`config.mk`:
```
export PLATFORM = asap7
export DESIGN_NAME = free_play_ctrl_flat
export DESIGN_NICKNAME = d
export VERILOG_FILES = /design/src/rtl/free_play_if.sv /design/src/rtl/free_play_ctrl.sv /design/src/flat_wrapper.sv
export SDC_FILE = /design/constraint.sdc
export NUM_CORES = 1
export LEC_CHECK = 0
export BUFFER_PORTS_ARGS = -buffer_cell BUFx2_ASAP7_75t_R
export CAP_MARGIN = 15
export CORE_MARGIN = 1.2
export CORE_UTILIZATION = 54
export CORNER = BC
export DETAILED_ROUTE_END_ITERATION = 6
export PLACE_DENSITY_LB_ADDON = 0.15
export SLEW_MARGIN = 40
export SYNTH_ARGS = -nofsm -noshare
export SYNTH_HDL_FRONTEND = slang
export SYNTH_SLANG_ARGS = --single-unit
```
`constraint.sdc`:
```
# times in ps, capacitances in fF
create_clock -name clk -period 220 [get_ports clk]
set_clock_uncertainty 10 [all_clocks]
set_input_delay 44 -clock clk [delete_from_list [all_inputs] [get_ports clk]]
set_output_delay 44 -clock clk [all_outputs]
set_load 2 [all_outputs]
```
`src/rtl/free_play_if.sv`:
```
// -----------------------------------------------------------------------------
// free_play_if
// Bundle between the organ key/button panel and the free-play front-end.
//   keys        panel -> ctrl  raw key levels, 1 = pressed
//   but_up      panel -> ctrl  raw octave-up button
//   but_center  panel -> ctrl  raw octave-reset button
//   but_down    panel -> ctrl  raw octave-down button
//   sustain     panel -> ctrl  raw sustain level
//   notes       ctrl -> sound  polyphonic note vector (key order reversed)
//   shift       ctrl -> sound  current octave
//   note_valid  ctrl -> disp   monophonic channel has a note
//   note_idx    ctrl -> disp   monophonic note key index
//   note_on     ctrl -> disp   one-cycle pulse on a fresh monophonic note
// master = panel/consumer side, slave = the controller.
// -----------------------------------------------------------------------------
interface free_play_if #(
   parameter int N_KEYS = 8,
   parameter int OCT_W  = 2,
   parameter int IDX_W  = $clog2(N_KEYS)
);
   logic [N_KEYS-1:0] keys;
   logic              but_up;
   logic              but_center;
   logic              but_down;
   logic              sustain;
   logic [N_KEYS-1:0] notes;
   logic [OCT_W-1:0]  shift;
   logic              note_valid;
   logic [IDX_W-1:0]  note_idx;
   logic              note_on;

   modport master (
      output keys, but_up, but_center, but_down, sustain,
      input  notes, shift, note_valid, note_idx, note_on
   );

   modport slave (
      input  keys, but_up, but_center, but_down, sustain,
      output notes, shift, note_valid, note_idx, note_on
   );
endinterface

```
`src/rtl/free_play_ctrl.sv`:
```
// -----------------------------------------------------------------------------
// free_play_ctrl
// Free-play front-end of the electronic organ. Synchronises the raw keys and
// the three octave buttons, debounces and edge-detects the buttons, keeps a
// saturating octave register and drives the polyphonic note vector plus a
// monophonic last-note-priority channel.
//
// Ports:
//   clk   system clock
//   rst   synchronous reset, active high
//   bus   free_play_if.slave (keys/buttons/sustain in, notes/shift/mono out)
//
// Build option:
//   FREE_SUSTAIN_EN  when defined, the sustain input latches pressed keys
//                    into the held set until sustain is released. When not
//                    defined the sustain input is ignored.
// -----------------------------------------------------------------------------
module free_play_ctrl #(
   parameter int N_KEYS      = 8,
   parameter int OCT_W       = 2,
   parameter int N_OCT       = 3,
   parameter int OCT_DEFAULT = 0,
   parameter int DEB_CYCLES  = 20000,
   parameter int IDX_W       = $clog2(N_KEYS)
) (
   input  logic        clk,
   input  logic        rst,
   free_play_if.slave  bus
);

   localparam int CNT_W = (DEB_CYCLES > 2) ? $clog2(DEB_CYCLES) : 1;
   localparam logic [CNT_W-1:0] CNT_LAST = CNT_W'(DEB_CYCLES - 1);
   localparam logic [OCT_W:0]   OCT_MAX  = (OCT_W+1)'(N_OCT - 1);
   localparam logic [OCT_W-1:0] OCT_RST  = OCT_W'(OCT_DEFAULT);

   // Button slots in the packed button vectors.
   localparam int B_UP     = 0;
   localparam int B_CENTER = 1;
   localparam int B_DOWN   = 2;

   typedef enum logic {
      ST_IDLE,
      ST_HOLD
   } mono_state_t;

   // ---------------------------------------------------------------------------
   // Input synchronisers
   // ---------------------------------------------------------------------------
   logic [N_KEYS-1:0] keys_s1;
   logic [N_KEYS-1:0] live;
   logic [N_KEYS-1:0] live_prev;
   logic [2:0]        btn_s1;
   logic [2:0]        btn_s2;

   always_ff @(posedge clk) begin
      if (rst) begin
         keys_s1   <= '0;
         live      <= '0;
         live_prev <= '0;
         btn_s1    <= '0;
         btn_s2    <= '0;
      end else begin
         // NOTE: non-blocking assignments let every flop sample the value from
         // before the edge, which is what makes this a two-stage chain.
         keys_s1   <= bus.keys;
         live      <= keys_s1;
         live_prev <= live;
         btn_s1    <= {bus.but_down, bus.but_center, bus.but_up};
         btn_s2    <= btn_s1;
      end
   end

   // ---------------------------------------------------------------------------
   // Button debounce: a change is accepted only after DEB_CYCLES consecutive
   // synchronised samples disagree with the debounced level.
   // ---------------------------------------------------------------------------
   logic [2:0]       btn_deb;
   logic [2:0]       btn_deb_prev;
   logic [CNT_W-1:0] btn_cnt [3];
   logic [2:0]       btn_rise;

   always_ff @(posedge clk) begin
      if (rst) begin
         btn_deb      <= '0;
         btn_deb_prev <= '0;
         for (int b = 0; b < 3; b++) begin
            btn_cnt[b] <= '0;
         end
      end else begin
         btn_deb_prev <= btn_deb;
         for (int b = 0; b < 3; b++) begin
            if (btn_s2[b] == btn_deb[b]) begin
               btn_cnt[b] <= '0;
            end else if (btn_cnt[b] == CNT_LAST) begin
               btn_deb[b] <= btn_s2[b];
               btn_cnt[b] <= '0;
            end else begin
               btn_cnt[b] <= btn_cnt[b] + CNT_W'(1);
            end
         end
      end
   end

   // A held button rises exactly once, so there is no auto-repeat.
   assign btn_rise = btn_deb & ~btn_deb_prev;

   // ---------------------------------------------------------------------------
   // Octave register. Arithmetic is one bit wider than shift so that both the
   // overflow above N_OCT-1 and the borrow below zero are visible before
   // saturation; nothing ever wraps.
   // ---------------------------------------------------------------------------
   logic [OCT_W-1:0] shift_q;
   logic [OCT_W:0]   shift_wide;
   logic [OCT_W:0]   shift_inc;
   logic [OCT_W:0]   shift_dec;
   logic [OCT_W:0]   shift_up_sat;
   logic [OCT_W:0]   shift_dn_sat;

   always_comb begin
      shift_wide   = {1'b0, shift_q};
      shift_inc    = shift_wide + (OCT_W+1)'(1);
      shift_dec    = shift_wide - (OCT_W+1)'(1);
      shift_up_sat = (shift_inc > OCT_MAX) ? OCT_MAX : shift_inc;
      // Top bit set after the subtraction means the result went below zero.
      shift_dn_sat = shift_dec[OCT_W] ? '0 : shift_dec;
   end

   always_ff @(posedge clk) begin
      if (rst) begin
         shift_q <= OCT_RST;
      end else if (btn_rise[B_CENTER]) begin
         shift_q <= OCT_RST;
      end else if (btn_rise[B_UP]) begin
         shift_q <= shift_up_sat[OCT_W-1:0];
      end else if (btn_rise[B_DOWN]) begin
         shift_q <= shift_dn_sat[OCT_W-1:0];
      end
   end

   // ---------------------------------------------------------------------------
   // Held-key set (live keys, optionally extended by the sustain latch)
   // ---------------------------------------------------------------------------
   logic [N_KEYS-1:0] press;
   logic [N_KEYS-1:0] held;

   assign press = live & ~live_prev;

`ifdef FREE_SUSTAIN_EN
   logic              sus_s1;
   logic              sus_s2;
   logic [N_KEYS-1:0] latch;

   // While sustain is down every press edge is remembered. Once the
   // synchronised sustain is low the latch is cleared on every edge, so the
   // first low cycle (the falling edge) empties it.
   always_ff @(posedge clk) begin
      if (rst) begin
         sus_s1 <= 1'b0;
         sus_s2 <= 1'b0;
         latch  <= '0;
      end else begin
         sus_s1 <= bus.sustain;
         sus_s2 <= sus_s1;
         latch  <= sus_s2 ? (latch | press) : '0;
      end
   end

   // Masking with sus_s2 makes the sound vector drop back to live keys on the
   // very edge where sustain falls, not one edge later.
   assign held = live | (sus_s2 ? latch : '0);
`else
   logic sustain_unused;

   assign sustain_unused = bus.sustain;
   assign held           = live;
`endif

   // ---------------------------------------------------------------------------
   // Polyphonic note vector: key i sounds on notes[N_KEYS-1-i].
   // ---------------------------------------------------------------------------
   logic [N_KEYS-1:0] notes_nxt;
   logic [N_KEYS-1:0] notes_q;

   always_comb begin
      // NOTE: the default assignment up front keeps this block purely
      // combinational even if the loop below were ever made conditional.
      notes_nxt = '0;
      for (int i = 0; i < N_KEYS; i++) begin
         notes_nxt[N_KEYS-1-i] = held[i];
      end
   end

   // Lowest set bit of a key vector; returns 0 for an empty vector.
   function automatic logic [IDX_W-1:0] lowest_set(input logic [N_KEYS-1:0] v);
      lowest_set = '0;
      for (int i = N_KEYS - 1; i >= 0; i--) begin
         if (v[i]) begin
            lowest_set = IDX_W'(i);
         end
      end
   endfunction

   // ---------------------------------------------------------------------------
   // Monophonic last-note-priority channel plus the registered note vector.
   // A fresh press always takes priority over a release of the current note.
   // ---------------------------------------------------------------------------
   mono_state_t      mono_state;
   logic             note_valid_q;
   logic [IDX_W-1:0] note_idx_q;
   logic             note_on_q;

   always_ff @(posedge clk) begin
      if (rst) begin
         // NOTE: everything here is a plain register, so all of it is reset;
         // there is no storage array that would be left out of reset.
         mono_state   <= ST_IDLE;
         note_valid_q <= 1'b0;
         note_idx_q   <= '0;
         note_on_q    <= 1'b0;
         notes_q      <= '0;
      end else begin
         notes_q   <= notes_nxt;
         note_on_q <= 1'b0;
         case (mono_state)
            ST_IDLE: begin
               if (|press) begin
                  mono_state   <= ST_HOLD;
                  note_valid_q <= 1'b1;
                  note_idx_q   <= lowest_set(press);
                  note_on_q    <= 1'b1;
               end
            end
            ST_HOLD: begin
               if (|press) begin
                  // Retrigger even when the index does not change.
                  note_idx_q <= lowest_set(press);
                  note_on_q  <= 1'b1;
               end else if (!held[note_idx_q]) begin
                  if (|held) begin
                     note_idx_q <= lowest_set(held);
                  end else begin
                     // note_idx keeps its last value for the display.
                     mono_state   <= ST_IDLE;
                     note_valid_q <= 1'b0;
                  end
               end
            end
            default: begin
               mono_state   <= ST_IDLE;
               note_valid_q <= 1'b0;
            end
         endcase
      end
   end

   assign bus.notes      = notes_q;
   assign bus.shift      = shift_q;
   assign bus.note_valid = note_valid_q;
   assign bus.note_idx   = note_idx_q;
   assign bus.note_on    = note_on_q;

endmodule
```
`src/flat_wrapper.sv`:
```
// flat-port wrapper written by rule: the top's interface ports become plain ports
module free_play_ctrl_flat 
#(
   parameter int N_KEYS      = 8,
   parameter int OCT_W       = 2,
   parameter int N_OCT       = 3,
   parameter int OCT_DEFAULT = 0,
   parameter int DEB_CYCLES  = 20000,
   parameter int IDX_W       = $clog2(N_KEYS)
)
  (clk, rst, bus_keys, bus_but_up, bus_but_center, bus_but_down, bus_sustain, bus_notes, bus_shift, bus_note_valid, bus_note_idx, bus_note_on);
  free_play_if #(.N_KEYS(N_KEYS), .OCT_W(OCT_W), .IDX_W(IDX_W)) bus_i ();
  input  logic clk;
  input  logic rst;
  input wire logic [$bits(bus_i.keys)-1:0] bus_keys;
  input wire logic [$bits(bus_i.but_up)-1:0] bus_but_up;
  input wire logic [$bits(bus_i.but_center)-1:0] bus_but_center;
  input wire logic [$bits(bus_i.but_down)-1:0] bus_but_down;
  input wire logic [$bits(bus_i.sustain)-1:0] bus_sustain;
  output wire logic [$bits(bus_i.notes)-1:0] bus_notes;
  output wire logic [$bits(bus_i.shift)-1:0] bus_shift;
  output wire logic [$bits(bus_i.note_valid)-1:0] bus_note_valid;
  output wire logic [$bits(bus_i.note_idx)-1:0] bus_note_idx;
  output wire logic [$bits(bus_i.note_on)-1:0] bus_note_on;
  assign bus_i.keys = bus_keys;
  assign bus_i.but_up = bus_but_up;
  assign bus_i.but_center = bus_but_center;
  assign bus_i.but_down = bus_but_down;
  assign bus_i.sustain = bus_sustain;
  assign bus_notes = bus_i.notes;
  assign bus_shift = bus_i.shift;
  assign bus_note_valid = bus_i.note_valid;
  assign bus_note_idx = bus_i.note_idx;
  assign bus_note_on = bus_i.note_on;
  free_play_ctrl #(.N_KEYS(N_KEYS), .OCT_W(OCT_W), .N_OCT(N_OCT), .OCT_DEFAULT(OCT_DEFAULT), .DEB_CYCLES(DEB_CYCLES), .IDX_W(IDX_W)) u_core (.clk(clk), .rst(rst), .bus(bus_i));
endmodule
```
==> flow_summary_export.csv, run 1 <==
group,metric,value,unit
drt,wl_m3,385,um
clock_network,clk_latency,49,ps
sta,final.min_clock_period,214.3,ps
final_layout,final_cell_mix,"DFFHQNx1 (89), BUFx2 (48), AND3x1 (44)",
clock_network,cts_resized,0,
drt,first_iter_violations,78,
sta,finalSetupViolCount,0,
placement,port_buffers,27,
final_layout,fin_nets,474,
critical_path,crit_fanout,4,
final_layout,utilization,0.6500,
drt,m4_length,47,um
synth,yosysTopAreaCell,"DFFHQNx1",
synth,yosysWarnings,1,
grt,gr-usage-all-layers,0.06558,
floorplanning,fp.dieW,12.33,um
clock_network,clock-sinks,89,
clock_network,cts_buffer_depth,2,
synth,yosysSeqAreaShare,0.4878,
pwr,leakage,40.56,nW
sta,rsz0062_at_grt,"false",
critical_path,cp_cell_sequence,"OR5x2 -> OR5x1 -> OR3x2 -> OR2x2 -> XNOR2x1 -> AND2x4",
drt,vias,3364,
sta,hold_viol,0,
final_layout,area_delta_synth_final,17.35,%
final_layout,final_common_cell,"DFFHQNx1",
clock_network,cts_buffers,9,
synth,synth.distinct_cells,32,
hold_path,min_path_type,"in2reg",
sta,fmax,4666,MHz
floorplanning,core,96.05,um^2
grt,grt_max_degree,29,
floorplanning,die_h,12.33,um
clock_network,cts_root_buf,"BUFx2",
final_layout,final_area,62.43,um^2
pwr,intPower,0.9321,mW
drt,ant_nets,0,
sta,worst_pin_slew,67.05,ps
critical_path,path_class,"reg2reg",
pwr,pwr-share-seq,0.528,
sta,tns,0,ps
pwr,powerDensity,19210,nW/um^2
placement,dpl_cell_area,59.19,um^2
synth,syn_area,53.20,um^2
drt,wire_per_inst,1.449,um
synth,postSynthAreaPerCell,0.1368,um^2
pwr,swShare,0.2228,
critical_path,startpoint_type,"flip-flop",
status,status,"finished clean",
pwr,power.switching,0.2672,mW
grt,grt_pass1_wl,1.346,mm
placement,pre_cts_ws,3.304,ps
final_layout,layout-drive-gt1-share,0.3290,
drt,avgViaCountPerCell,6.264,
sta,drv_slew,0,
critical_path,worst_path_largest_cell_delay,45,ps
floorplanning,start_util,0.5539,
pwr,ir_worst_vdd,6.039,mV
pwr,power_frac_clock,0.387,
synth,synth_fp_nets,403,
drt,dr.pass1.iters,2,
grt,grt_pass1_vias,3323,
synth,yosys-top-cells-area,"DFFHQNx1 (49%), AND3x1 (7.2%), NAND2x1 (6.4%), NOR2x1 (4.4%), AND2x2 (4.1%)",
grt,grt_overflow,0,
floorplanning,die-area,151.9,um^2
clock_network,h-tree-depth,3,
synth,synth_seq_cells,89,
sta,worst_slack,5.665,ps
critical_path,crit_slowest_cell,"DFFHQNx1",
pwr,comb_power_share,0.085,
critical_path,worstPathArrival,244,ps
flow_run,drv_cap,0,
synth,synth_cells,389,
drt,wl_m2,324,um
final_layout,n_antenna_cell,0,
placement,hpwlAfterDp,577.8,um
critical_path,required,250,ps
synth,synth_top_cell_area_share,0.4878,
placement,gp_congestion,0.5071,
floorplanning,fp-row-count,36,
drt,drt_wl_total,778,um
clock_network,clk_pin_slew_worst_paths,31,ps
sta,finalCritPeriodShare,0.9743,
drt,drc_errors,0,
sta,slew_headroom,0.7905,
critical_path,endpoint_kind,"flip-flop",
floorplanning,io_pins,29,
clock_network,cts_tree,"built",
[critical path, delay by kind of cell, from the launching register on]
family	cells	cell delay, ps
simple gates	5	141
xor+xnor	1	10
flops	1	45
[sequential cells by signal, summed over array words and instances, names as in the netlist]
name / flops
u_core.btn_cnt: 45
u_core.held: 8
u_core.keys_s1: 8
u_core.bus.notes: 7
u_core.btn_deb: 3
u_core.btn_deb_prev: 3
u_core.btn_s1: 3
u_core.btn_s2: 3
u_core.bus.note_idx: 3
u_core.bus.shift: 2
u_core.bus.note_on: 1
u_core.bus.note_valid: 1
u_core.live_prev: 1
u_core.mono_state: 1
[power groups by stage]
stage	logic, mW	registers, mW	clock network, mW
2_1_floorplan	0.0784	0.655	0
3_3_place_gp	0.0974	0.657	0
3_5_place_dp	0.0979	0.657	0
4_1_cts	0.102	0.634	0.467
5_1_grt	0.107	0.635	0.487
6_report	0.102	0.634	0.464
[area by class of cell]
class	instances	area [um^2]
timing repair buffer	69	5.540
clock buffer	15	2.187
tap	72	2.100
clock inverter	1	0.07290
inverter	41	1.793
multi-input combinational	250	24.79
sequential	89	25.95
fill	508	33.62
[stage by stage]
stage / power (mW) / hold WS, ps / cells
6_report: 1.199 / 6.108 / 537
5_1_grt: 1.229 / 2.472 / 537
4_1_cts: 1.204 / 5.019 / 535
3_5_place_dp: 0.7554 / 23.07 / 508
3_3_place_gp: 0.7547 / 22.96 / 508
2_1_floorplan: 0.7330 / 22.84 / 389
[layer usage]
layer,share of wire,vias up,GRT usage
M7,0,-,0
M6,0,0,0
M5,0.027,0,0.01956
M4,0.060,29,0.02002
M3,0.49,122,0.1346
M2,0.42,1775,0.1458
M1,-,1438,-
[cells in the mapped netlist (all sizes together)]
cell,n
AND2,26
AND3,44
AND4,10
AO21,13
AO22,4
AO221,2
AO32,1
AOI21,3
AOI211,1
AOI22,2
BUF,9
DFFHQN,89
INV,41
NAND2,39
NOR2,27
NOR3,2
OA21,3
OA211,11
OAI21,9
OR2,14
OR3,18
OR4,3
OR5,6
XNOR2,5
XOR2,7
[path summary, 6_finish.rpt]
| path | start | to | slack (ps) | cells past startpoint |
|---|---|---|---|---|
| setup reg to reg | u_core.btn_cnt[1][3]$_SDFF_PN0_ | u_core.btn_cnt[1][14]$_SDFF_PN0_ | 6 | 6 |
| hold / removal | bus_keys[7] | u_core.keys_s1[7]$_SDFF_PP0_ | 6 | 3 |
| hold reg to reg | u_core.keys_s1[2]$_SDFF_PP0_ | u_core.held[2]$_SDFF_PP0_ | 21 | 1 |
| setup / recovery | u_core.btn_cnt[1][3]$_SDFF_PN0_ | u_core.btn_cnt[1][14]$_SDFF_PN0_ | 6 | 6 |
[kinds of logic (layout without fill, tap and decap cells)]
group | count (synthesis) | count (layout) | share of synthesized area
xor gates and xnor gates | 12 | 12 | 0.03700
DFF | 89 | 89 | 0.4878
AOI/OAI and AO/OA | 49 | 49 | 0.1039
buffers and inverters | 50 | 126 | 0.04631
and+or+nand+nor | 189 | 189 | 0.3250
[timing repair]
item / 4_1_cts / 5_1_grt
hold endpoints to repair: 11 / 0
endpoints found under the setup margin: 0 / 4
hold buffers: 11 / 0
setup buffers: 0 / 2
Note: power is estimated with default switching activity, not from simulation.
==> run 2: changes to the inputs <==
- MAX_ROUTING_LAYER: not set -> M5
==> run 2 against run 1 <==
Net effect:
- power down 2.7%
- critical path type unchanged
- highest routed layer unchanged
- critical path depth unchanged
- worst setup slack better by 1.8 ps
- critical endpoint unchanged
- core utilization rose by 0.64 points
- register-to-register slack better by 2 ps
==> flow_summary_export.csv, run 2 (same netlist as run 1, synthesis figures left out) <==
group,metric,value,unit
final_layout,fin_nets,480,
pwr,power.switching,0.2927,mW
critical_path,cp_cell_sequence,"OR5x2 -> OR5x1 -> OR3x2 -> OR2x2 -> XNOR2x1 -> AND2x4",
drt,vias,3341,
critical_path,r2r-end,"u_core.btn_cnt[1][14]$_SDFF_PN0_",
clock_network,h-tree-depth,3,
critical_path,worst_path_largest_cell_delay,43,ps
grt,grtUsagem3,0.1481,
critical_path,reg2reg_depth,6,
sta,drv_slew,0,
clock_network,clk_latency,51,ps
clock_network,cts_buffers,9,
sta,tns,0,ps
pwr,comb_power_share,0.090,
critical_path,crit_fanout,4,
grt,use_m4,0.02792,
sta,worst_slack,7.437,ps
placement,port_buffers,27,
clock_network,cts_tree,"built",
sta,rsz0062_at_grt,"false",
pwr,powerDensity,18510,nW/um^2
drt,avgViaCountPerCell,6.153,
sta,fmax,4705,MHz
placement,placed_cells,508,
sta,final.min_clock_period,212.6,ps
drt,wire_per_inst,1.510,um
critical_path,required,252,ps
grt,grt_pass1_wl,1.384,mm
critical_path,path_class,"reg2reg",
final_layout,final_cell_mix,"DFFHQNx1 (89), BUFx2 (53), AND3x1 (44)",
sta,slew_headroom,0.7947,
pwr,pwr-share-seq,0.544,
final_layout,largest_register,"u_core.btn_cnt",
sta,finalCritPeriodShare,0.9662,
hold_path,hold_end,"u_core.btn_s1[2]$_SDFF_PP0_",
clock_network,cts_root_buf,"BUFx2",
pwr,intPower,0.8740,mW
clock_network,clock-sinks,89,
grt,grt-busiest-layer,"M3",
status,status,"finished clean",
floorplanning,start_util,0.5539,
grt,grt_pass1_vias,3379,
final_layout,area_delta_synth_final,18.50,%
floorplanning,die-area,151.9,um^2
critical_path,r2r_slack,7,ps
pwr,power_frac_clock,0.367,
drt,first_iter_violations,69,
floorplanning,io_pins,29,
pwr,ir_worst_vdd,7.955,mV
grt,grt_max_degree,29,
placement,pre_cts_ws,2.775,ps
final_layout,utilization,0.6563,
placement,hpwlAfterDp,596.3,um
placement,gp_congestion,0.5438,
drt,dr.pass1.iters,3,
sta,holdWs,4.380,ps
drt,drc_errors,0,
drt,ant_nets,0,
sta,worst_pin_slew,65.70,ps
final_layout,final_common_cell,"DFFHQNx1",
grt,gr-usage-all-layers,0.09072,
critical_path,startpoint_type,"flip-flop",
grt,m2_usage,0.1409,
floorplanning,die_h,12.33,um
floorplanning,fp.dieW,12.33,um
final_layout,layout-drive-gt1-share,0.3397,
pwr,leakage,40.56,nW
final_layout,n_antenna_cell,0,
critical_path,critPathTopFamily,"simple AND/OR/NAND/NOR gates",
sta,hold_viol,0,
critical_path,timing.rr.start,"u_core.btn_cnt[1][0]$_SDFF_PN0_",
critical_path,path_buf_inv,0,
drt,drt_wl_total,820,um
final_layout,final_cell_count_no_fill,543,
pwr,swShare,0.2509,
clock_network,clk_pin_slew_worst_paths,34,ps
final_layout,largest_register_ffs,45,
clock_network,cts_buffer_depth,2,
hold_path,min_path_type,"in2reg",
flow_run,drv_cap,0,
hold_path,hold_start,"bus_but_down",
critical_path,crit_slowest_cell,"DFFHQNx1",
critical_path,worstPathArrival,245,ps
sta,finalSetupViolCount,0,
grt,grt_overflow,0,
critical_path,endpoint_kind,"flip-flop",
floorplanning,core,96.05,um^2
hold_path,min_path_cells,3,
floorplanning,fp-row-count,36,
## run 2: cell count changes in the layout (fill, tap and decap cells not counted), sizes merged
cell,change
BUF,+3
CKINVDC,+2
INV,+1
## run 2: worst reg2reg max path: stages (launching register included)
cell,delay (ps)
DFFHQNx1,43
OR5x2,41
OR5x1,38
OR3x2,28
OR2x2,20
XNOR2x1,10
AND2x4,15
## run 2: power groups by stage
| stage | combinational, mW | sequential [mW] | clock [mW] |
|---|---|---|---|
| 2_1_floorplan | 0.0784 | 0.655 | 0 |
| 4_1_cts | 0.103 | 0.634 | 0.433 |
| 3_5_place_dp | 0.0982 | 0.657 | 0 |
| 3_3_place_gp | 0.0974 | 0.657 | 0 |
| 6_report | 0.105 | 0.634 | 0.428 |
| 5_1_grt | 0.110 | 0.636 | 0.453 |
## run 2: layout make-up
| class | instances | area, um^2 |
|---|---|---|
| fill | 496 | 33.01 |
| sequential | 89 | 25.95 |
| multi-input combinational | 250 | 24.80 |
| timing repair buffer | 75 | 5.978 |
| tap | 72 | 2.100 |
| inverter | 41 | 1.793 |
| clock buffer | 12 | 1.560 |
| clock inverter | 4 | 0.8602 |
## run 2: worst max path at each step
stage,start,to,cells past startpoint
floorplan,u_core.btn_cnt[1][0]$_SDFF_PN0_,u_core.btn_cnt[1][14]$_SDFF_PN0_,7
finish,u_core.btn_cnt[1][0]$_SDFF_PN0_,u_core.btn_cnt[1][14]$_SDFF_PN0_,6
CTS,u_core.btn_cnt[1][3]$_SDFF_PN0_,u_core.btn_cnt[1][14]$_SDFF_PN0_,6
detailed placement,u_core.btn_cnt[1][3]$_SDFF_PN0_,u_core.btn_cnt[1][14]$_SDFF_PN0_,6
global placement,u_core.btn_cnt[1][3]$_SDFF_PN0_,u_core.btn_cnt[1][14]$_SDFF_PN0_,6
global route,u_core.btn_cnt[1][3]$_SDFF_PN0_,u_core.btn_cnt[1][14]$_SDFF_PN0_,6
## run 2: layer usage
metal  routed length [um]  vias up
M2                    331     1779
M7                      0        -
M3                    424       86
M6                      0        0
M1                      -     1451
M5                     22        0
M4                     41       25
## run 2: metrics by stage
step	instance area, um^2	power (mW)
global placement	59.19	0.7546
floorplan	53.20	0.7330
global route	63.04	1.198
detailed placement	59.19	0.7557
CTS	62.42	1.170
finish	63.04	1.167
## run 2: repair_timing
action	in CTS	in global routing
hold buffers	11	6
setup buffers	0	2
resized for setup	0	1
endpoints found under the setup margin	0	7
endpoints found under the hold margin	11	6
